`src/rtl/bit_gather_pkg.sv`:
```
// Shared constants and helpers for the lane-bit gather/packer.
// Derivations live here so the top, the bus and the FIFO agree on widths.
package bit_gather_pkg;

  localparam int DEF_IN_W       = 128;
  localparam int DEF_LANE_W     = 16;
  localparam int DEF_PACK       = 4;
  localparam int DEF_FIFO_DEPTH = 4;

  typedef struct packed {
    int num_lanes;
    int out_w;
    int cnt_w;
  } dims_t;

  function automatic int clog2(input int v);
    int r;
    r = 0;
    for (int i = 0; i < 31; i++) begin
      if ((1 << i) < v) r = i + 1;
    end
    return r;
  endfunction

  function automatic dims_t derive(
    input int in_w,
    input int lane_w,
    input int pack
  );
    dims_t d;
    d.num_lanes = in_w / lane_w;
    d.out_w     = d.num_lanes * pack;
    d.cnt_w     = clog2(pack + 1);
    return d;
  endfunction

  function automatic bit is_pow2(input int v);
    return (v > 0) && ((v & (v - 1)) == 0);
  endfunction

endpackage

```
`src/rtl/bit_gather_if.sv`:
```
// Block-in / packed-word-out bus of the gather packer.
// master drives blocks and consumes words; slave is the packer.
interface bit_gather_if
  import bit_gather_pkg::*;
#(
  parameter int IN_W   = DEF_IN_W,
  parameter int LANE_W = DEF_LANE_W,
  parameter int PACK   = DEF_PACK
);

  localparam dims_t D     = derive(IN_W, LANE_W, PACK);
  localparam int    OUT_W = D.out_w;
  localparam int    CNT_W = D.cnt_w;
  localparam int    SEL_W = (clog2(LANE_W) < 1) ? 1
                                                : clog2(LANE_W);

  logic              in_valid;
  logic [IN_W-1:0]   in_data;
  logic [SEL_W-1:0]  sel_bit;
  logic              flush;
  logic              out_valid;
  logic              out_ready;
  logic [OUT_W-1:0]  out_data;
  logic [CNT_W-1:0]  out_count;
  logic              overflow;
  logic              clr_overflow;
  logic              busy;

  modport master (
    output in_valid, in_data, sel_bit, flush,
    output out_ready, clr_overflow,
    input  out_valid, out_data, out_count,
    input  overflow, busy
  );

  modport slave (
    input  in_valid, in_data, sel_bit, flush,
    input  out_ready, clr_overflow,
    output out_valid, out_data, out_count,
    output overflow, busy
  );

endinterface

```
`src/rtl/bit_gather_packer_fifo.sv`:
```
// Show-ahead synchronous FIFO for packed words.
// Head is always visible; push+pop when full is accepted.
module gather_fifo
  import bit_gather_pkg::*;
#(
  parameter int W     = 8,
  parameter int DEPTH = 4
) (
  input  logic         clk,
  input  logic         rst_n,
  input  logic         push,
  input  logic [W-1:0] wdata,
  input  logic         pop,
  output logic [W-1:0] rdata,
  output logic         full,
  output logic         empty
);

  localparam int AW = clog2(DEPTH);

  if (!is_pow2(DEPTH) || DEPTH < 2) begin : g_bad_depth
    $error("gather_fifo: DEPTH must be a power of two >= 2");
  end

  logic [W-1:0]  mem_q [DEPTH];
  logic [W-1:0]  mem_d [DEPTH];
  logic [AW-1:0] wp_q, wp_d;
  logic [AW-1:0] rp_q, rp_d;
  logic [AW:0]   cnt_q, cnt_d;
  logic          do_push, do_pop;

  assign full    = (cnt_q == (AW+1)'(DEPTH));
  assign empty   = (cnt_q == '0);
  assign do_pop  = pop & ~empty;
  assign do_push = push & (~full | do_pop);
  assign rdata   = empty ? '0 : mem_q[rp_q];

  always_comb begin
    mem_d = mem_q;
    wp_d  = wp_q;
    rp_d  = rp_q;
    cnt_d = cnt_q;
    if (do_push) begin
      mem_d[wp_q] = wdata;
      wp_d        = wp_q + AW'(1);
    end
    if (do_pop) rp_d = rp_q + AW'(1);
    unique case (1'b1)
      (do_push & ~do_pop): cnt_d = cnt_q + (AW+1)'(1);
      (do_pop & ~do_push): cnt_d = cnt_q - (AW+1)'(1);
      default:             cnt_d = cnt_q;
    endcase
  end

  always_ff @(posedge clk or negedge rst_n) begin
    if (!rst_n) begin
      for (int i = 0; i < DEPTH; i++) mem_q[i] <= '0;
      wp_q  <= '0;
      rp_q  <= '0;
      cnt_q <= '0;
    end else begin
      mem_q <= mem_d;
      wp_q  <= wp_d;
      rp_q  <= rp_d;
      cnt_q <= cnt_d;
    end
  end

endmodule

```
`src/rtl/bit_gather_packer.sv`:
```
// Gathers one selected bit per lane of each block and packs
// PACK such groups per word into a show-ahead output FIFO.
module bit_gather_packer
  import bit_gather_pkg::*;
#(
  parameter int IN_W       = DEF_IN_W,
  parameter int LANE_W     = DEF_LANE_W,
  parameter int PACK       = DEF_PACK,
  parameter int FIFO_DEPTH = DEF_FIFO_DEPTH
) (
  input logic        clk,
  input logic        rst_n,
  bit_gather_if.slave bus
);

  localparam dims_t D         = derive(IN_W, LANE_W, PACK);
  localparam int    NUM_LANES = D.num_lanes;
  localparam int    OUT_W     = D.out_w;
  localparam int    CNT_W     = D.cnt_w;

  if ((IN_W % LANE_W) != 0 || IN_W < LANE_W ||
      !is_pow2(LANE_W) || PACK < 1 ||
      !is_pow2(FIFO_DEPTH) || FIFO_DEPTH < 2) begin : g_bad_param
    $error("bit_gather_packer: illegal parameter set");
  end

  logic [NUM_LANES-1:0] pick;
  logic [NUM_LANES-1:0] g_q, g_d;
  logic                 gv_q, fl_q;
  logic [OUT_W-1:0]     acc_q, acc_d, acc_n;
  logic [CNT_W-1:0]     grp_q, grp_d, grp_n;
  logic                 ov_q, ov_d;
  logic                 push;
  logic [CNT_W-1:0]     push_cnt;
  logic                 pop;
  logic                 full, empty;
  logic [OUT_W+CNT_W-1:0] rdata;

  for (genvar i = 0; i < NUM_LANES; i++) begin : g_lane
    logic [LANE_W-1:0] lane;
    assign lane    = bus.in_data[i*LANE_W +: LANE_W];
    assign pick[i] = lane[bus.sel_bit];
  end

  assign g_d = bus.in_valid ? pick : g_q;

  // Flush acts on the accumulator after any same-cycle group lands.
  always_comb begin
    acc_n    = acc_q;
    grp_n    = grp_q;
    push     = 1'b0;
    push_cnt = '0;
    if (gv_q) begin
      for (int k = 0; k < PACK; k++) begin
        if (grp_q == CNT_W'(k))
          acc_n[k*NUM_LANES +: NUM_LANES] = g_q;
      end
      if (grp_q == CNT_W'(PACK - 1)) begin
        push     = 1'b1;
        push_cnt = CNT_W'(PACK);
      end else begin
        grp_n = grp_q + CNT_W'(1);
      end
    end
    if (!push && fl_q && grp_n != '0) begin
      push     = 1'b1;
      push_cnt = grp_n;
    end
    acc_d = push ? '0 : acc_n;
    grp_d = push ? '0 : grp_n;
  end

  assign pop = ~empty & bus.out_ready;

  always_comb begin
    ov_d = ov_q;
    if (bus.clr_overflow) ov_d = 1'b0;
    if (push & full & ~pop) ov_d = 1'b1;
  end

  always_ff @(posedge clk or negedge rst_n) begin
    if (!rst_n) begin
      g_q   <= '0;
      gv_q  <= 1'b0;
      fl_q  <= 1'b0;
      acc_q <= '0;
      grp_q <= '0;
      ov_q  <= 1'b0;
    end else begin
      g_q   <= g_d;
      gv_q  <= bus.in_valid;
      fl_q  <= bus.flush;
      acc_q <= acc_d;
      grp_q <= grp_d;
      ov_q  <= ov_d;
    end
  end

  gather_fifo #(
    .W     (OUT_W + CNT_W),
    .DEPTH (FIFO_DEPTH)
  ) u_fifo (
    .clk   (clk),
    .rst_n (rst_n),
    .push  (push),
    .wdata ({push_cnt, acc_n}),
    .pop   (pop),
    .rdata (rdata),
    .full  (full),
    .empty (empty)
  );

  assign bus.out_valid = ~empty;
  assign bus.out_count = rdata[OUT_W +: CNT_W];
  assign bus.out_data  = rdata[OUT_W-1:0];
  assign bus.overflow  = ov_q;
  assign bus.busy      = gv_q | fl_q | (grp_q != '0) | ~empty;

endmodule

```
`src/flat_wrapper.sv`:
```
// flat-port wrapper written by rule: the top's interface ports become plain ports
module bit_gather_packer_flat import bit_gather_pkg::*;
#(
  parameter int IN_W       = DEF_IN_W,
  parameter int LANE_W     = DEF_LANE_W,
  parameter int PACK       = DEF_PACK,
  parameter int FIFO_DEPTH = DEF_FIFO_DEPTH
)
  (clk, rst_n, bus_in_valid, bus_in_data, bus_sel_bit, bus_flush, bus_out_ready, bus_clr_overflow, bus_out_valid, bus_out_data, bus_out_count, bus_overflow, bus_busy);
  bit_gather_if #(.IN_W(IN_W), .LANE_W(LANE_W), .PACK(PACK)) bus_i ();
  input logic clk;
  input logic rst_n;
  input wire logic [$bits(bus_i.in_valid)-1:0] bus_in_valid;
  input wire logic [$bits(bus_i.in_data)-1:0] bus_in_data;
  input wire logic [$bits(bus_i.sel_bit)-1:0] bus_sel_bit;
  input wire logic [$bits(bus_i.flush)-1:0] bus_flush;
  input wire logic [$bits(bus_i.out_ready)-1:0] bus_out_ready;
  input wire logic [$bits(bus_i.clr_overflow)-1:0] bus_clr_overflow;
  output wire logic [$bits(bus_i.out_valid)-1:0] bus_out_valid;
  output wire logic [$bits(bus_i.out_data)-1:0] bus_out_data;
  output wire logic [$bits(bus_i.out_count)-1:0] bus_out_count;
  output wire logic [$bits(bus_i.overflow)-1:0] bus_overflow;
  output wire logic [$bits(bus_i.busy)-1:0] bus_busy;
  assign bus_i.in_valid = bus_in_valid;
  assign bus_i.in_data = bus_in_data;
  assign bus_i.sel_bit = bus_sel_bit;
  assign bus_i.flush = bus_flush;
  assign bus_i.out_ready = bus_out_ready;
  assign bus_i.clr_overflow = bus_clr_overflow;
  assign bus_out_valid = bus_i.out_valid;
  assign bus_out_data = bus_i.out_data;
  assign bus_out_count = bus_i.out_count;
  assign bus_overflow = bus_i.overflow;
  assign bus_busy = bus_i.busy;
  bit_gather_packer #(.IN_W(IN_W), .LANE_W(LANE_W), .PACK(PACK), .FIFO_DEPTH(FIFO_DEPTH)) u_core (.clk(clk), .rst_n(rst_n), .bus(bus_i));
endmodule
```
`config.mk`:
```
export PLATFORM = asap7
export DESIGN_NAME = bit_gather_packer_flat
export DESIGN_NICKNAME = d
export VERILOG_FILES = /design/src/rtl/bit_gather_pkg.sv /design/src/rtl/bit_gather_if.sv /design/src/rtl/bit_gather_packer_fifo.sv /design/src/rtl/bit_gather_packer.sv /design/src/flat_wrapper.sv
export SDC_FILE = /design/constraint.sdc
export NUM_CORES = 1
export LEC_CHECK = 0
export ABC_AREA = 1
export ABC_CLOCK_PERIOD_IN_PS = 1160
export BUFFER_PORTS_ARGS = -buffer_cell BUFx2_ASAP7_75t_R
export CAP_MARGIN = 20
export CORE_UTILIZATION = 25
export CORNER = TC
export DETAILED_ROUTE_END_ITERATION = 8
export PLACE_DENSITY = 0.46
export REMOVE_ABC_BUFFERS = 1
export SLEW_MARGIN = 5
export SYNTH_ARGS = -nofsm -noshare
export SYNTH_HDL_FRONTEND = slang
export SYNTH_HIERARCHICAL = 1
export SYNTH_MINIMUM_KEEP_SIZE = 0
export SYNTH_SLANG_ARGS = --single-unit
```
`constraint.sdc`:
```
# times in ps, capacitances in fF
create_clock -name clk -period 1160 [get_ports clk]
set_input_delay 58 -clock clk [delete_from_list [all_inputs] [get_ports clk]]
set_output_delay 58 -clock clk [all_outputs]
set_load 10 [all_outputs]
```
* Yosys cells after proc, flatten, opt, wreduce, memory -nomap -nowiden
Cells that the tools add are included.
** Storage, ports and cells
- Input port bits :: 138
- Flip-flop bits (word level) :: 193
- Output and inout bits :: 38
- Word-level logic and storage cells :: 95
** Operators by class
- Bitwise logic cells :: 18
- Add/sub/neg operators :: 5
- Order comparisons :: 4
- Reduce and logical (&&, ||, !) cells :: 10
- Eq/ne operators :: 4
- Mux-type cells :: 41
** Operators by type and width (number)
- 140-bit bitwise mux :: 1
- 35-bit 2-to-1 mux :: 4
- 35-bit binary-select mux with 2-bit select :: 1
- 35-bit demux with 2-bit select :: 1
- 32-bit 2-to-1 mux :: 2
- 1-bit binary-select mux with 4-bit select :: 8
- 8-bit 2-to-1 mux :: 4
- 3-bit 2-to-1 mux :: 6
- 1-bit 2-to-1 mux :: 13
- 1-bit AND :: 7
- 3-bit by 1-bit adder with 3-bit output (second input constant) :: 2
- 3-bit by 2-bit equality test with 1-bit output (second input constant) :: 2
- 3-bit greater-or-equal comparator (second input constant) :: 2
- 3-bit logical NOT :: 2
- 2-bit inverter with 3-bit output :: 2
- 3-bit one-hot mux with 2 select lines :: 1
- 3-bit nonzero test :: 2
- 4-bit by 5-bit less-than comparator with 1-bit output (second input constant) :: 1
- 1-bit inverter :: 5
- 2-bit by 1-bit adder with 2-bit output (second input constant) :: 2
- 1-bit bitwise OR :: 4
- 2-bit nonzero test :: 2
- 3-bit by 1-bit equality test with 1-bit output (second input constant) :: 1
- 3-bit equality test (second input constant) :: 1
- 4 further kinds :: 6

* Depth between registers and ports, before layout
Gate-level depths: netlist (run 1).
- Depth in word-level cells :: 11
- Mapped depth :: 13
- Gate-level depth less buffers :: 11

* Cells and area by module
The synthesis (run 1) kept the hierarchy.
** Modules (own cells, without submodules)
- gather_fifo :: seq. area each 55.725 um2, times used 1, cells each 771, area an instance 115.911 um2
- bit_gather_packer :: seq. area each 17.438 um2, times used 1, cells each 458, area an instance 57.314 um2

* Worst setup path after synthesis (run 1)
No wires, ideal clock.
- Kind :: register -> register
- From :: register u_core.u_fifo.cnt_q[2]
- To :: register u_core/u_fifo/mem_q[100] (netlist name)
- Arrival time :: 385.3 ps
- Clock period less this slack :: 406.0 ps
- Cell stages (with the launch flop) :: 11
- Library setup time :: 20.7 ps
- Data required time :: 1139.3 ps
- Setup slack :: 754.0 ps
- Buffers on the path :: 2
- Path through :: DFFASRHQNx1 -> INVx1 -> NOR2x1 -> BUFx2 -> NOR2x1 -> INVx1 -> AOI21x1 -> AND2x2 -> BUFx2 -> AO21x1 -> NAND2x2
** On the way
- Longest elaborated chain between the ends :: 6
- Elaborated cells on any way between the ends :: 8
- Classes of those cells :: 1 x eq/ne; 6 x bitwise; 1 x reduce/logical
** RTL lines
- from (decl) :: line bit_gather_packer_fifo.sv:29 : logic [AW:0] cnt_q, cnt_d;
- from (signal assigned) :: line bit_gather_packer_fifo.sv:65 : cnt_q <= cnt_d;
- 3-bit logical NOT :: line bit_gather_packer_fifo.sv:33 : assign empty = (cnt_q == '0);
- named net u_core.empty :: line bit_gather_packer.sv:36 : logic full, empty;
- 1-bit inverter :: line bit_gather_packer.sv:73 : assign pop = ~empty & bus.out_ready;
- 1-bit AND :: line bit_gather_packer.sv:73
- named net u_core.pop :: line bit_gather_packer.sv:35 : logic pop;
- 1-bit AND :: line bit_gather_packer_fifo.sv:34 : assign do_pop = pop & ~empty;
- 1-bit bitwise OR :: line bit_gather_packer_fifo.sv:35 : assign do_push = push & (~full | do_pop);
- 1-bit AND :: line bit_gather_packer_fifo.sv:35
- to (signal assigned) :: line bit_gather_packer_fifo.sv:62 : mem_q <= mem_d;
- to (decl) :: line bit_gather_packer_fifo.sv:25 : logic [W-1:0] mem_q [DEPTH];
The timed path passes the listed nets, and every way through them passes these cells.
A chain may end at the register's enable or synchronous reset.

* Worst setup path in the final report (run 1)
- From :: register u_core.grp_q[0]
- To :: register u_core/u_fifo/mem_q[78] (netlist name)
** On the way
- Longest elaborated chain between the ends :: 8
- Elaborated cells on any way between the ends :: 16
- Classes of those cells :: 1 x add/sub; 2 x eq/ne; 8 x mux; 1 x bitwise; 4 x reduce/logical
** RTL lines
- from (decl) :: line bit_gather_packer.sv:31 : logic [CNT_W-1:0] grp_q, grp_d, grp_n;
- from (signal assigned) :: line bit_gather_packer.sv:94 : grp_q <= grp_d;
- parallel branches: the longest is 6 deep, another holds 3-bit by 1-bit adder with 3-bit output
- 1-bit 2-to-1 mux (*) :: line bit_gather_packer.sv:65 : if (!push && fl_q && grp_n != '0) begin
- named net u_core.push :: line bit_gather_packer.sv:33 : logic push;
- 1-bit AND (*) :: line bit_gather_packer_fifo.sv:35
Mark *: on every way through the listed nets, which the timed path passes.

==> impl_table.tex, run 1 <==
\begin{tabular}{lr}
\hline
Metric & Value \\
\hline
\multicolumn{2}{l}{\textbf{Status}} \\
\quad Outcome & finished clean \\
\multicolumn{2}{l}{\textbf{STA}} \\
\quad Worst hold slack after final layout & 7.133 ps \\
\quad Setup WS post-layout & 511.6 ps \\
\quad Transition time of the tightest slew-check pin & 228.0 ps \\
\quad Fin. max-slew vios & 0 \\
\quad Part of the cycle the worst path needs & 55.89\% \\
\quad Upper clock frequency limit & between 1500 and 2000 MHz \\
\quad Min Clock Period, post-route & 648.4 ps \\
\quad Relative max-transition margin & approximately 29\% \\
\quad Final Skew & between 7 and 8 ps \\
\quad Final Hold Violating Endpoints & 0 \\
\quad Post-Route Setup TNS & 0 ps \\
\quad Final number of setup-violating endpoints & 0 \\
\quad Setup repair after global routing missed its margin & false \\
\multicolumn{2}{l}{\textbf{GRT}} \\
\quad Gr ovfl total & 0 \\
\quad Total track usage & 6.442\% \\
\quad Pin count of the biggest net entering global routing & 114 \\
\quad Number of global-route vias before repair & 10930 \\
\quad Wire length of the first global-routing pass & about 6.4 mm \\
\multicolumn{2}{l}{\textbf{Job}} \\
\quad Max-cap check violation count & 0 \\
\multicolumn{2}{l}{\textbf{Worst setup path}} \\
\quad CP Launch Type & flip-flop \\
\quad Required time of the critical path & 1219 ps \\
\quad Crit path DAT & 708 ps \\
\quad Number of cells traversed by the worst register-to-register path & 11 \\
\quad Crit Path Class & reg2reg \\
\quad Critical Path End Type & flip-flop \\
\quad CP max FO & 34 \\
\multicolumn{2}{l}{\textbf{Logic synthesis}} \\
\quad Count of yosys warnings during synthesis & 34 \\
\quad Post-Synthesis Mean Instance Area & 0.1409 um2 \\
\quad Leading cell types by total area after synthesis & DFFASRHQNx1, AO21x1, NAND2x1 \\
\quad Number of synthesized register bits & $\sim$190 \\
\quad Post-Syn Area & 173.2 um2 \\
\quad Proportion of synthesized chip area in sequential cells & between 40\% and 50\% \\
\quad Largest area contributor in the synthesized netlist & DFFASRHQNx1 \\
\quad Distinct cells, synth & 28 \\
\quad Cells after Synth & 1229 \\
\quad Post-synth top area share & 42.24\% \\
\multicolumn{2}{l}{\textbf{Floorplanning}} \\
\quad Floorplan Core Area & 687.3 um2 \\
\quad Die width & around 28 um \\
\quad Height of the chip & $\sim$28 um \\
\quad Ports & 176 \\
\quad Placement Rows & 97 \\
\quad Starting Density & 25.20\% \\
\quad Total die area & 802.1 um2 \\
\multicolumn{2}{l}{\textbf{Final layout}} \\
\quad Post-route core utilization & 29.30\% \\
\quad Non-filler cells, final & around 1800 \\
\quad Net total in the final layout & 1676 \\
\quad Commonest cells after routing, fill and taps aside & AO21x1, DFFASRHQNx1, TIEHIx1 \\
\quad Post-synthesis to final-layout area growth & 16.26\% \\
\quad Antenna diodes & 0 \\
\quad Fillcell total & roughly 3200 \\
\quad Proportion of layout cells with a drive suffix above 1 & 24.90\% \\
\quad Final non-filler cell area & 201.4 um2 \\
\quad Most common library cell in the layout ignoring fill and taps & AO21x1 \\
\multicolumn{2}{l}{\textbf{Drt}} \\
\quad Wire length after detailed routing & 4.222 mm \\
\quad Remaining antenna violation count & 0 \\
\quad Router iterations before antenna repair & 3 \\
\quad Detailed-route DRC error count & 0 \\
\quad Mean number of vias per cell & 6.581 \\
\quad Routed wire length per instance & 2.355 um \\
\quad Total number of vias & 11800 \\
\quad Starting DRC count in detailed routing & 227 \\
\multicolumn{2}{l}{\textbf{CTS}} \\
\quad CTS H-tree depth & 4 \\
\quad Root cell of the clock tree & BUFx8 \\
\quad CTS clk-pin slew, worst paths & 14 ps \\
\quad CTS Sinks & 193 \\
\quad Maximum clock path buffer count & 2 \\
\quad Clock tree from TritonCTS & done \\
\quad Source-to-sink clock delay at the later pin of the worst-skew pair & 83 ps \\
\quad Number of buffers inserted during clock tree synthesis & 17 \\
\multicolumn{2}{l}{\textbf{Placement}} \\
\quad Pre-CTS WS & 512.7 ps \\
\quad Last weighted congestion value of the routability-driven placer & 0.5426 \\
\quad Port buffer count & approximately 180 \\
\quad Placed cell count & 1756 \\
\quad Post-place instance area & 193.7 um2 \\
\quad Dpl hpwl & 2.795 mm \\
\multicolumn{2}{l}{\textbf{Pwr}} \\
\quad Power density cells & 5767 nW/um2 \\
\quad Max VDD drop & approximately 2.3 mV \\
\quad Total power consumption of the routed design & 1.162 mW \\
\quad Leakage & approximately 130 nW \\
\multicolumn{2}{l}{\textbf{Worst hold path}} \\
\quad Number of cells on the worst hold path & 3 \\
\quad Min-delay worst type & in2reg \\
\hline
\end{tabular}
## final cells by class
cell class                      count  area [um2]  area share (%)
Multi-Input combinational cell    908       89.52           44.45
Sequential cell                   193       73.16           36.33
Timing Repair Buffer              195       14.89           7.392
Tie cell                          193       8.442           4.192
Tap cell                          243       7.086           3.518
Clock buffer                       22       6.036           2.997
Inverter                           30       1.371          0.6805
Clock inverter                      9      0.8894          0.4416
## cell families (layout without fill, tap and decap cells)
family / count (synthesis) / in the layout / synth area share, %
AO/OA/AOI/OAI: 493 / 493 / 28.10
AND/OR/NAND/NOR: 407 / 407 / 22.84
buffers and inverters: 126 / 256 / 6.035
other: 2 / 193 / 0.05050
XOR/XNOR: 8 / 8 / 0.7407
flip-flops: 193 / 193 / 42.24
## critical path, stage by stage (launching register included)
cell,delay (ps)
DFFASRHQNx1,77
NOR2x2,22
AND3x1,88
AO21x2,49
NOR2x2,55
INVx2,36
INVx1,17
AOI21x1,36
AND3x1,116
BUFx3,69
NAND2x1,25
NAND2x2,17
## synthesized netlist by cell type
| cell | number |
|---|---|
| BUFx3 | 16 |
| OR3x1 | 1 |
| AND4x1 | 1 |
| AOI211x1 | 16 |
| AND2x2 | 54 |
| TIEHIx1 | 2 |
| OA21x2 | 25 |
| NOR2x1 | 137 |
| BUFx12f | 6 |
| NAND2x2 | 61 |
| XNOR2x2 | 1 |
| AO21x2 | 1 |
| INVx1 | 27 |
| BUFx2 | 64 |
| AND2x4 | 2 |
| AO21x1 | 322 |
| INVx2 | 3 |
| DFFASRHQNx1 | 193 |
| OR2x2 | 2 |
| OAI21x1 | 45 |
| NAND2x1 | 138 |
| OR4x1 | 2 |
| XOR2x2 | 7 |
| NOR2x2 | 3 |
| NAND3x1 | 1 |
| BUFx6f | 10 |
| AND3x1 | 5 |
| AOI21x1 | 84 |
## routing by layer
layer  GRT usage [%]  routed length [um]  vias to the layer above
M7                 0                   0                        -
M6                 0                   0                        0
M5             1.112                  57                        0
M4             3.413                 400                       56
M3             12.11                1965                      470
M2             15.07                1799                     6758
M1                 -                   -                     4516
## timing repair
item | 4_1_cts | 5_1_grt
gates resized for setup | 0 | 0
hold buffers | 5 | 0
setup buffers | 0 | 0
hold endpoints to repair | 4 | 0
## final timing paths
path                                         start                 endpoint  slack [ps]
max                                u_core/grp_q[0]  u_core/u_fifo/mem_q[78]         512
min                               bus_clr_overflow      u_core/bus.overflow           7
max reg2reg                        u_core/grp_q[0]  u_core/u_fifo/mem_q[78]         512
min reg2reg                u_core/u_fifo/mem_q[30]  u_core/u_fifo/mem_q[30]          67
max in group asynchronous                    rst_n  u_core/u_fifo/mem_q[62]         941
min in group asynchronous                    rst_n  u_core/u_fifo/mem_q[49]           9
## power by group
group / leakage, nW / total (mW) / internal, mW / switching (mW)
Sequential: 30.0 / 0.311 / 0.266 / 0.0447
Combinational: 92.2 / 0.652 / 0.233 / 0.419
Clock: 10.5 / 0.198 / 0.114 / 0.0844
Total: 133 / 1.16 / 0.613 / 0.548
## flip-flops by register name, summed over array words and instances, names as in the netlist
register and flops:
u_core/u_fifo/wp_q 2, u_core/gv_q 1, u_core/u_fifo/cnt_q 3, u_core/fl_q 1
u_core/g_q 8, u_core/acc_q 32, u_core/bus.overflow 1, u_core/u_fifo/rp_q 2
u_core/u_fifo/mem_q 140, u_core/grp_q 3
(Power assumes the default switching activity.)
==> run 2: changes to the inputs <==
--- a/config.mk
+++ b/config.mk
@@ -6,7 +6,7 @@
 export NUM_CORES = 1
 export LEC_CHECK = 0
 export ABC_AREA = 1
-export ABC_CLOCK_PERIOD_IN_PS = 1160
+export ABC_CLOCK_PERIOD_IN_PS = 680
 export BUFFER_PORTS_ARGS = -buffer_cell BUFx2_ASAP7_75t_R
 export CAP_MARGIN = 20
 export CORE_UTILIZATION = 25
==> constraint.sdc (replaced) <==
# times in ps, capacitances in fF
create_clock -name clk -period 680 [get_ports clk]
set_input_delay 34 -clock clk [delete_from_list [all_inputs] [get_ports clk]]
set_output_delay 34 -clock clk [all_outputs]
set_load 10 [all_outputs]
==> run 2 against run 1 <==
Net effect: total power up 72%; worst setup slack got worse by 320 ps; die area stayed put; worst hold slack lost 4.4 ps; sequential share of layout area shrank 0.61 points; largest cell class unchanged.
==> impl_table.tex, run 2 (synthesis gave the netlist of run 1 again) <==
\begin{tabular}{lr}
\hline
Metric & Value \\
\hline
\multicolumn{2}{l}{\textbf{STA}} \\
\quad Worst hold slack after final layout & roughly 2.7 ps \\
\quad Fin. max-slew vios & 0 \\
\quad Post-Route Setup TNS & 0 ps \\
\quad Part of the cycle the worst path needs & 72.49\% \\
\quad Transition time of the tightest slew-check pin & 223.3 ps \\
\quad Final Hold Violating Endpoints & 0 \\
\quad Final Skew & 9.975 ps \\
\quad Relative max-transition margin & 30.23\% \\
\quad Final number of setup-violating endpoints & 0 \\
\quad Min Clock Period, post-route & 492.9 ps \\
\quad Setup repair after global routing missed its margin & false \\
\quad Upper clock frequency limit & 2029 MHz \\
\multicolumn{2}{l}{\textbf{Final layout}} \\
\quad Post-synthesis to final-layout area growth & 18.25\% \\
\quad Most common library cell in the layout ignoring fill and taps & AO21x1 \\
\quad Biggest regs & u\_core/u\_fifo/mem\_q (140), u\_core/acc\_q (32), u\_core/g\_q (8) \\
\quad Proportion of layout cells with a drive suffix above 1 & 26.75\% \\
\quad Commonest cells after routing, fill and taps aside & AO21x1, BUFx2, DFFASRHQNx1, TIEHIx1, NAND2x1 \\
\quad Antenna diodes & 0 \\
\quad Non-filler cells, final & 1832 \\
\quad Post-route core utilization & 29.80\% \\
\quad Register with the most flip-flops & u\_core/u\_fifo/mem\_q \\
\quad Net total in the final layout & 1714 \\
\quad Flip-flop count of the largest register after layout & 140 \\
\multicolumn{2}{l}{\textbf{Pwr}} \\
\quad Total power consumption of the routed design & 1.997 mW \\
\quad Leakage & 136.9 nW \\
\quad Switching power & around 0.94 mW \\
\quad Clk pwr share & 17.0\% \\
\quad Combinational Power Share & 56.5\% \\
\quad Internal power & 1.061 mW \\
\quad Part of the power in registers & around a quarter \\
\quad Max VDD drop & 3.306 mV \\
\quad Switching Share & 46.88\% \\
\quad Power density cells & roughly 9700 nW/um2 \\
\multicolumn{2}{l}{\textbf{Placement}} \\
\quad Port buffer count & 175 \\
\quad Placed cell count & 1759 \\
\quad Last weighted congestion value of the routability-driven placer & 0.5299 \\
\quad Dpl hpwl & 2.736 mm \\
\multicolumn{2}{l}{\textbf{Worst hold path}} \\
\quad Min-delay worst type & in2reg \\
\quad Launch point of the worst hold path & bus\_in\_data[120] \\
\quad Number of cells on the worst hold path & 5 \\
\multicolumn{2}{l}{\textbf{Floorplanning}} \\
\quad Height of the chip & 28.32 um \\
\quad Die width & 28.32 um \\
\quad Starting Density & 25.20\% \\
\quad Ports & approximately 180 \\
\quad Floorplan Core Area & 687.3 um2 \\
\quad Total die area & 802.1 um2 \\
\quad Placement Rows & 97 \\
\multicolumn{2}{l}{\textbf{Drt}} \\
\quad Remaining antenna violation count & 0 \\
\quad M2 Wirelength & about 1.8 mm \\
\quad Detailed-route DRC error count & 0 \\
\quad Routed M4 length & 432 um \\
\quad M3 Routed Length & 1.975 mm \\
\quad Wire length after detailed routing & 4.276 mm \\
\quad Total number of vias & between 10000 and 15000 \\
\quad Router iterations before antenna repair & 4 \\
\quad Routed wire length per instance & 2.334 um \\
\quad Highest layer used for signal routing & M5 \\
\quad Mean number of vias per cell & 6.632 \\
\quad Starting DRC count in detailed routing & 271 \\
\multicolumn{2}{l}{\textbf{GRT}} \\
\quad Total track usage & 6.561\% \\
\quad Wire length of the first global-routing pass & 6.591 mm \\
\quad Pin count of the biggest net entering global routing & about 120 \\
\quad Number of global-route vias before repair & 11302 \\
\quad Gr ovfl total & 0 \\
\multicolumn{2}{l}{\textbf{Worst setup path}} \\
\quad CP startpoint & u\_core/u\_fifo/rp\_q[0] \\
\quad Crit path DAT & between 400 and 500 ps \\
\quad Required time of the critical path & roughly 650 ps \\
\quad Number of cells traversed by the worst register-to-register path & 12 \\
\quad Critical Path End Type & primary output \\
\quad CP max FO & 38 \\
\quad Worst flop-to-flop path startpoint & u\_core/grp\_q[0] \\
\quad CP Launch Type & flip-flop \\
\quad Crit Path Class & reg2out \\
\quad Setup slack, reg-to-reg & between 150 and 200 ps \\
\multicolumn{2}{l}{\textbf{CTS}} \\
\quad Cts-stage hold buffer count & 33 \\
\quad Maximum clock path buffer count & 2 \\
\quad CTS clk-pin slew, worst paths & between 10 and 15 ps \\
\quad CTS Sinks & between 150 and 200 \\
\quad CTS H-tree depth & 4 \\
\quad Clock tree from TritonCTS & done \\
\quad Root cell of the clock tree & BUFx8 \\
\quad Number of buffers inserted during clock tree synthesis & 17 \\
\quad Source-to-sink clock delay at the later pin of the worst-skew pair & 86 ps \\
\quad Cts repair resizes & 0 \\
\quad Setup fix buffers added after clock tree synthesis & 0 \\
\multicolumn{2}{l}{\textbf{Status}} \\
\quad Outcome & finished clean \\
\multicolumn{2}{l}{\textbf{Job}} \\
\quad Max-cap check violation count & 0 \\
\hline
\end{tabular}
## run 2: cell types whose count changed in the layout (fill, tap and decap cells not counted), sizes merged
cell  previous run  this run
INV             39        37
BUF            217       258
## run 2: area by class of cell
cell class / count / area [um2]
inverter: 30 / 1.371
sequential: 193 / 73.16
fill: 3205 / 482.5
clock buffer: 25 / 6.430
clock inverter: 7 / 0.5832
multi-input combinational: 908 / 89.52
tie: 193 / 8.442
timing repair buffer: 233 / 18.24
tap: 243 / 7.086
## run 2: metrics by stage
step                      instance area [um2]  worst slack, ps
after global routing                    204.8            164.9
final                                   204.8            187.1
after CTS                               203.5            179.2
after global placement                  194.1            209.4
after floorplan                         172.5            43.20
after detailed placement                194.1            201.4
## run 2: metal layers
metal	GRT usage [%]	vias to the layer above
M6	0	0
M1	-	4593
M2	15.74	6935
M3	12.22	562
M7	0	-
M5	0.9925	0
M4	3.346	60
## run 2: power by group through the flow
stage          sequential, mW  clock, mW  combinational, mW
2_1_floorplan           0.554          0              0.884
3_3_place_gp            0.534          0               1.13
3_5_place_dp            0.535          0               1.13
4_1_cts                 0.529      0.346               1.14
5_1_grt                 0.536      0.358               1.19
6_report                0.529      0.341               1.13
## run 2: path summary, 6_finish.rpt
check	end
max reg2reg	u_core/u_fifo/mem_q[9]
min in group asynchronous	u_core/u_fifo/mem_q[66]
min	u_core/g_q[7]
min reg2reg	u_core/u_fifo/mem_q[72]
max in group asynchronous	u_core/grp_q[1]
max	bus_out_data[18]
## run 2: worst max-delay path: stages (launching register included)
cell,delay (ps)
DFFASRHQNx1,54
BUFx3,59
INVx1,60
BUFx3,59
AO21x1,35
AO21x1,25
AOI21x1,21
BUFx2,49
==> run 3: changes to the inputs <==
--- a/config.mk
+++ b/config.mk
@@ -5,8 +5,8 @@
 export SDC_FILE = /design/constraint.sdc
 export NUM_CORES = 1
 export LEC_CHECK = 0
-export ABC_AREA = 1
-export ABC_CLOCK_PERIOD_IN_PS = 680
+export ABC_AREA = 0
+export ABC_CLOCK_PERIOD_IN_PS = 460
 export BUFFER_PORTS_ARGS = -buffer_cell BUFx2_ASAP7_75t_R
 export CAP_MARGIN = 20
 export CORE_UTILIZATION = 25
==> constraint.sdc (replaced) <==
# times in ps, capacitances in fF
create_clock -name clk -period 460 [get_ports clk]
set_input_delay 23 -clock clk [delete_from_list [all_inputs] [get_ports clk]]
set_output_delay 23 -clock clk [all_outputs]
set_load 10 [all_outputs]
==> run 3 against run 2 <==
Net effect: sequential power grew 60%; routed wire length grew 9.0%; area after synthesis shrank 2.5%; critical endpoint is now u_core/u_fifo/mem_q[118]; combinational power grew 20%; largest cell class unchanged; global-route usage grew 0.55 points; via count grew 5.6%; clock-buffer cell count shrank 2; critical path type is now reg2reg; non-clock buffer count shrank 10; core utilization grew 0.35 points.
==> impl_table.tex, run 3 <==
\begin{tabular}{lr}
\hline
Metric & Value \\
\hline
\multicolumn{2}{l}{\textbf{Worst setup path}} \\
\quad Critical Path End Type & flip-flop \\
\quad Biggest cell delay along the critical path & roughly 86 ps \\
\quad Worst flop-to-flop path startpoint & u\_core/u\_fifo/cnt\_q[0] \\
\quad Critical path endpoint & u\_core/u\_fifo/mem\_q[118] \\
\quad Category of cells accounting for the largest share of critical-path delay & simple AND/OR/NAND/NOR gates \\
\quad Crit Path Class & reg2reg \\
\quad CP max FO & 35 \\
\quad Number of cells traversed by the worst register-to-register path & 9 \\
\quad Count of buffer and inverter cells on the critical path & 4 \\
\quad Stages on worst setup path & 9 \\
\quad Required time of the critical path & 521 ps \\
\quad CP startpoint & u\_core/u\_fifo/cnt\_q[0] \\
\quad Crit path DAT & 498 ps \\
\quad Terminus of the critical flop-to-flop path & u\_core/u\_fifo/mem\_q[118] \\
\quad Most common cell type on the critical path & INVx1 \\
\quad Series of cell instances along the critical path & NAND3x1 -> INVx1 -> INVx1 -> NAND2x1 -> INVx1 -> OR4x1 -> BUFx3 -> AND3x1 -> AO21x2 \\
\quad CP Launch Type & flip-flop \\
\quad Critical-path top delay cell & DFFASRHQNx1 \\
\quad Setup slack, reg-to-reg & 23 ps \\
\multicolumn{2}{l}{\textbf{Logic synthesis}} \\
\quad Distinct cells, synth & 34 \\
\quad Largest area contributor in the synthesized netlist & DFFASRHQNx1 \\
\quad Synth Flop Type & DFFASRHQNx1 \\
\quad Most common library cells after synthesis & DFFASRHQNx1, INVx1, NAND2x1 \\
\quad Proportion of synthesized chip area in sequential cells & 43.33\% \\
\quad Share of flip-flops with an asynchronous set or reset & 100.0\% \\
\quad Leading cell types by total area after synthesis & DFFASRHQNx1, OA211x2, NAND2x1 \\
\quad Count of yosys warnings during synthesis & 34 \\
\quad Most frequent cell after synthesis & DFFASRHQNx1 \\
\quad Number of synthesized register bits & 193 \\
\quad Cells after Synth & about 1200 \\
\quad Post-Synthesis Mean Instance Area & 0.1363 um2 \\
\quad Post-Syn Area & between 150 and 200 um2 \\
\quad Post-synth top area share & 43.33\% \\
\multicolumn{2}{l}{\textbf{Worst hold path}} \\
\quad Min-delay worst type & in2reg \\
\multicolumn{2}{l}{\textbf{CTS}} \\
\quad Number of buffers inserted during clock tree synthesis & 17 \\
\quad CTS Sinks & 193 \\
\quad Cts repair resizes & 0 \\
\quad CTS clk-pin slew, worst paths & 15 ps \\
\quad Root cell of the clock tree & BUFx8 \\
\quad Maximum clock path buffer count & 2 \\
\quad Source-to-sink clock delay at the later pin of the worst-skew pair & 82 ps \\
\quad Clock tree from TritonCTS & done \\
\quad CTS H-tree depth & 4 \\
\multicolumn{2}{l}{\textbf{Drt}} \\
\quad Remaining antenna violation count & 0 \\
\quad M2 Wirelength & 1.961 mm \\
\quad Router iterations before antenna repair & 4 \\
\quad Starting DRC count in detailed routing & 225 \\
\quad Total number of vias & roughly 13000 \\
\quad Mean number of vias per cell & between 7 and 8 \\
\quad Routed M4 length & 459 um \\
\quad Detailed-route DRC error count & 0 \\
\quad M3 Routed Length & 2.186 mm \\
\quad Routed wire length per instance & 2.552 um \\
\quad Wire length after detailed routing & 4.660 mm \\
\multicolumn{2}{l}{\textbf{STA}} \\
\quad Min Clock Period, post-route & 437.3 ps \\
\quad Final Skew & 6.660 ps \\
\quad Relative max-transition margin & between 20\% and 30\% \\
\quad Post-Route Setup TNS & 0 ps \\
\quad Setup repair after global routing missed its margin & false \\
\quad Fin. max-slew vios & 0 \\
\quad Part of the cycle the worst path needs & 95.07\% \\
\quad Worst hold slack after final layout & between 5 and 6 ps \\
\quad Final number of setup-violating endpoints & 0 \\
\quad Upper clock frequency limit & between 2000 and 2500 MHz \\
\quad Final Hold Violating Endpoints & 0 \\
\quad Transition time of the tightest slew-check pin & $\sim$230 ps \\
\multicolumn{2}{l}{\textbf{Placement}} \\
\quad Last weighted congestion value of the routability-driven placer & 0.5437 \\
\quad Dpl hpwl & 3.007 mm \\
\quad Placed cell count & around 1800 \\
\quad Port buffer count & 175 \\
\multicolumn{2}{l}{\textbf{Status}} \\
\quad Outcome & finished clean \\
\multicolumn{2}{l}{\textbf{Job}} \\
\quad Max-cap check violation count & 0 \\
\multicolumn{2}{l}{\textbf{Floorplanning}} \\
\quad Height of the chip & 27.99 um \\
\quad Total die area & 783.3 um2 \\
\quad Die width & 27.99 um \\
\quad Ports & 176 \\
\quad Floorplan Core Area & $\sim$660 um2 \\
\quad Starting Density & between 20 and 30\% \\
\quad Placement Rows & between 90 and 100 \\
\multicolumn{2}{l}{\textbf{Final layout}} \\
\quad Register with the most flip-flops & u\_core/u\_fifo/mem\_q \\
\quad Commonest cells after routing, fill and taps aside & BUFx2, DFFASRHQNx1, TIEHIx1 \\
\quad Post-route core utilization & 30.16\% \\
\quad Flip-flop count of the largest register after layout & 140 \\
\quad Proportion of layout cells with a drive suffix above 1 & a little under two fifths \\
\quad Post-synthesis to final-layout area growth & 18.75\% \\
\quad Antenna diodes & 0 \\
\quad Net total in the final layout & between 1500 and 2000 \\
\quad Non-filler cells, final & 1826 \\
\quad Biggest regs & u\_core/u\_fifo/mem\_q (140), u\_core/acc\_q (32), u\_core/g\_q (8) \\
\multicolumn{2}{l}{\textbf{GRT}} \\
\quad Total track usage & 7.112\% \\
\quad Wire length of the first global-routing pass & between 6 and 7 mm \\
\quad Pin count of the biggest net entering global routing & 128 \\
\quad Gr ovfl total & 0 \\
\quad Number of global-route vias before repair & 11381 \\
\multicolumn{2}{l}{\textbf{Pwr}} \\
\quad Power density cells & 13570 nW/um2 \\
\quad Leakage & between 100 and 150 nW \\
\quad Max VDD drop & around 4.7 mV \\
\hline
\end{tabular}
run 3: final cells by class:
cell class	instances	area, um2
flip-flops and latches	193	73.16
inverters	158	6.984
repair buffers	223	17.67
multi-input cells	789	80.10
clock inverters	9	0.8456
fillers	3147	464.4
clock buffers	23	6.342
well taps	238	6.940
tie cells	193	8.442
run 3: worst min-delay path: cells and delay by family:
family,cells,cell delay [ps]
simple gates,2,26
buf+inv,1,15
compound gates,2,36
run 3: repair_timing:
| item | 4_1_cts | 5_1_grt |
|---|---|---|
| endpoints found under the hold margin | 151 | 0 |
| setup endpoints to repair | 0 | 0 |
| hold buffers | 19 | 0 |
| setup buffers | 0 | 0 |
run 3: cells by family after synthesis:
family          Yosys count  share of synthesized area, %
compound gates          429                         28.18
other cells               2                       0.05181
buf+inv                 255                         9.171
simple gates            355                         18.78
flops                   193                         43.33
xor+xnor                  5                        0.4836
run 3: worst min-delay path by stage:
| stage | start | endpoint | slack (ps) | depth (start not counted) |
|---|---|---|---|---|
| finish | bus_in_data[71] | u_core/g_q[4] | 5 | 5 |
| global route | bus_in_data[124] | u_core/g_q[7] | 5 | 5 |
| CTS | bus_out_ready | u_core/bus.overflow | 2 | 5 |
| detailed placement | rst_n | u_core/u_fifo/mem_q[26] | 18 | 1 |
| global placement | rst_n | u_core/u_fifo/mem_q[26] | 18 | 1 |
| floorplan | rst_n | u_core/acc_q[0] | 2 | 0 |
run 3: routing by layer:
layer,track usage (%),share of wire [%],vias up
M6,0,0,0
M5,1.127,1.1,0
M2,16.88,42,7393
M7,0,0,-
M1,-,-,4693
M4,3.255,9.8,65
M3,13.59,47,681
run 3: metrics by stage:
step / cell area (um2) / setup slack, ps / power (mW)
finish: 200.5 / 22.67 / 2.720
floorplan: 168.7 / -523.6 / 1.953
global route: 200.5 / 11.11 / 2.823
detailed placement: 191.5 / 39.39 / 2.225
CTS: 200.1 / 31.08 / 2.742
global placement: 191.5 / 41.54 / 2.220
run 3: where the power goes:
| group | total, mW | internal [mW] | switching [mW] |
|---|---|---|---|
| Clock | 0.515 | 0.300 | 0.215 |
| Combinational | 1.36 | 0.579 | 0.781 |
| Sequential | 0.844 | 0.715 | 0.129 |
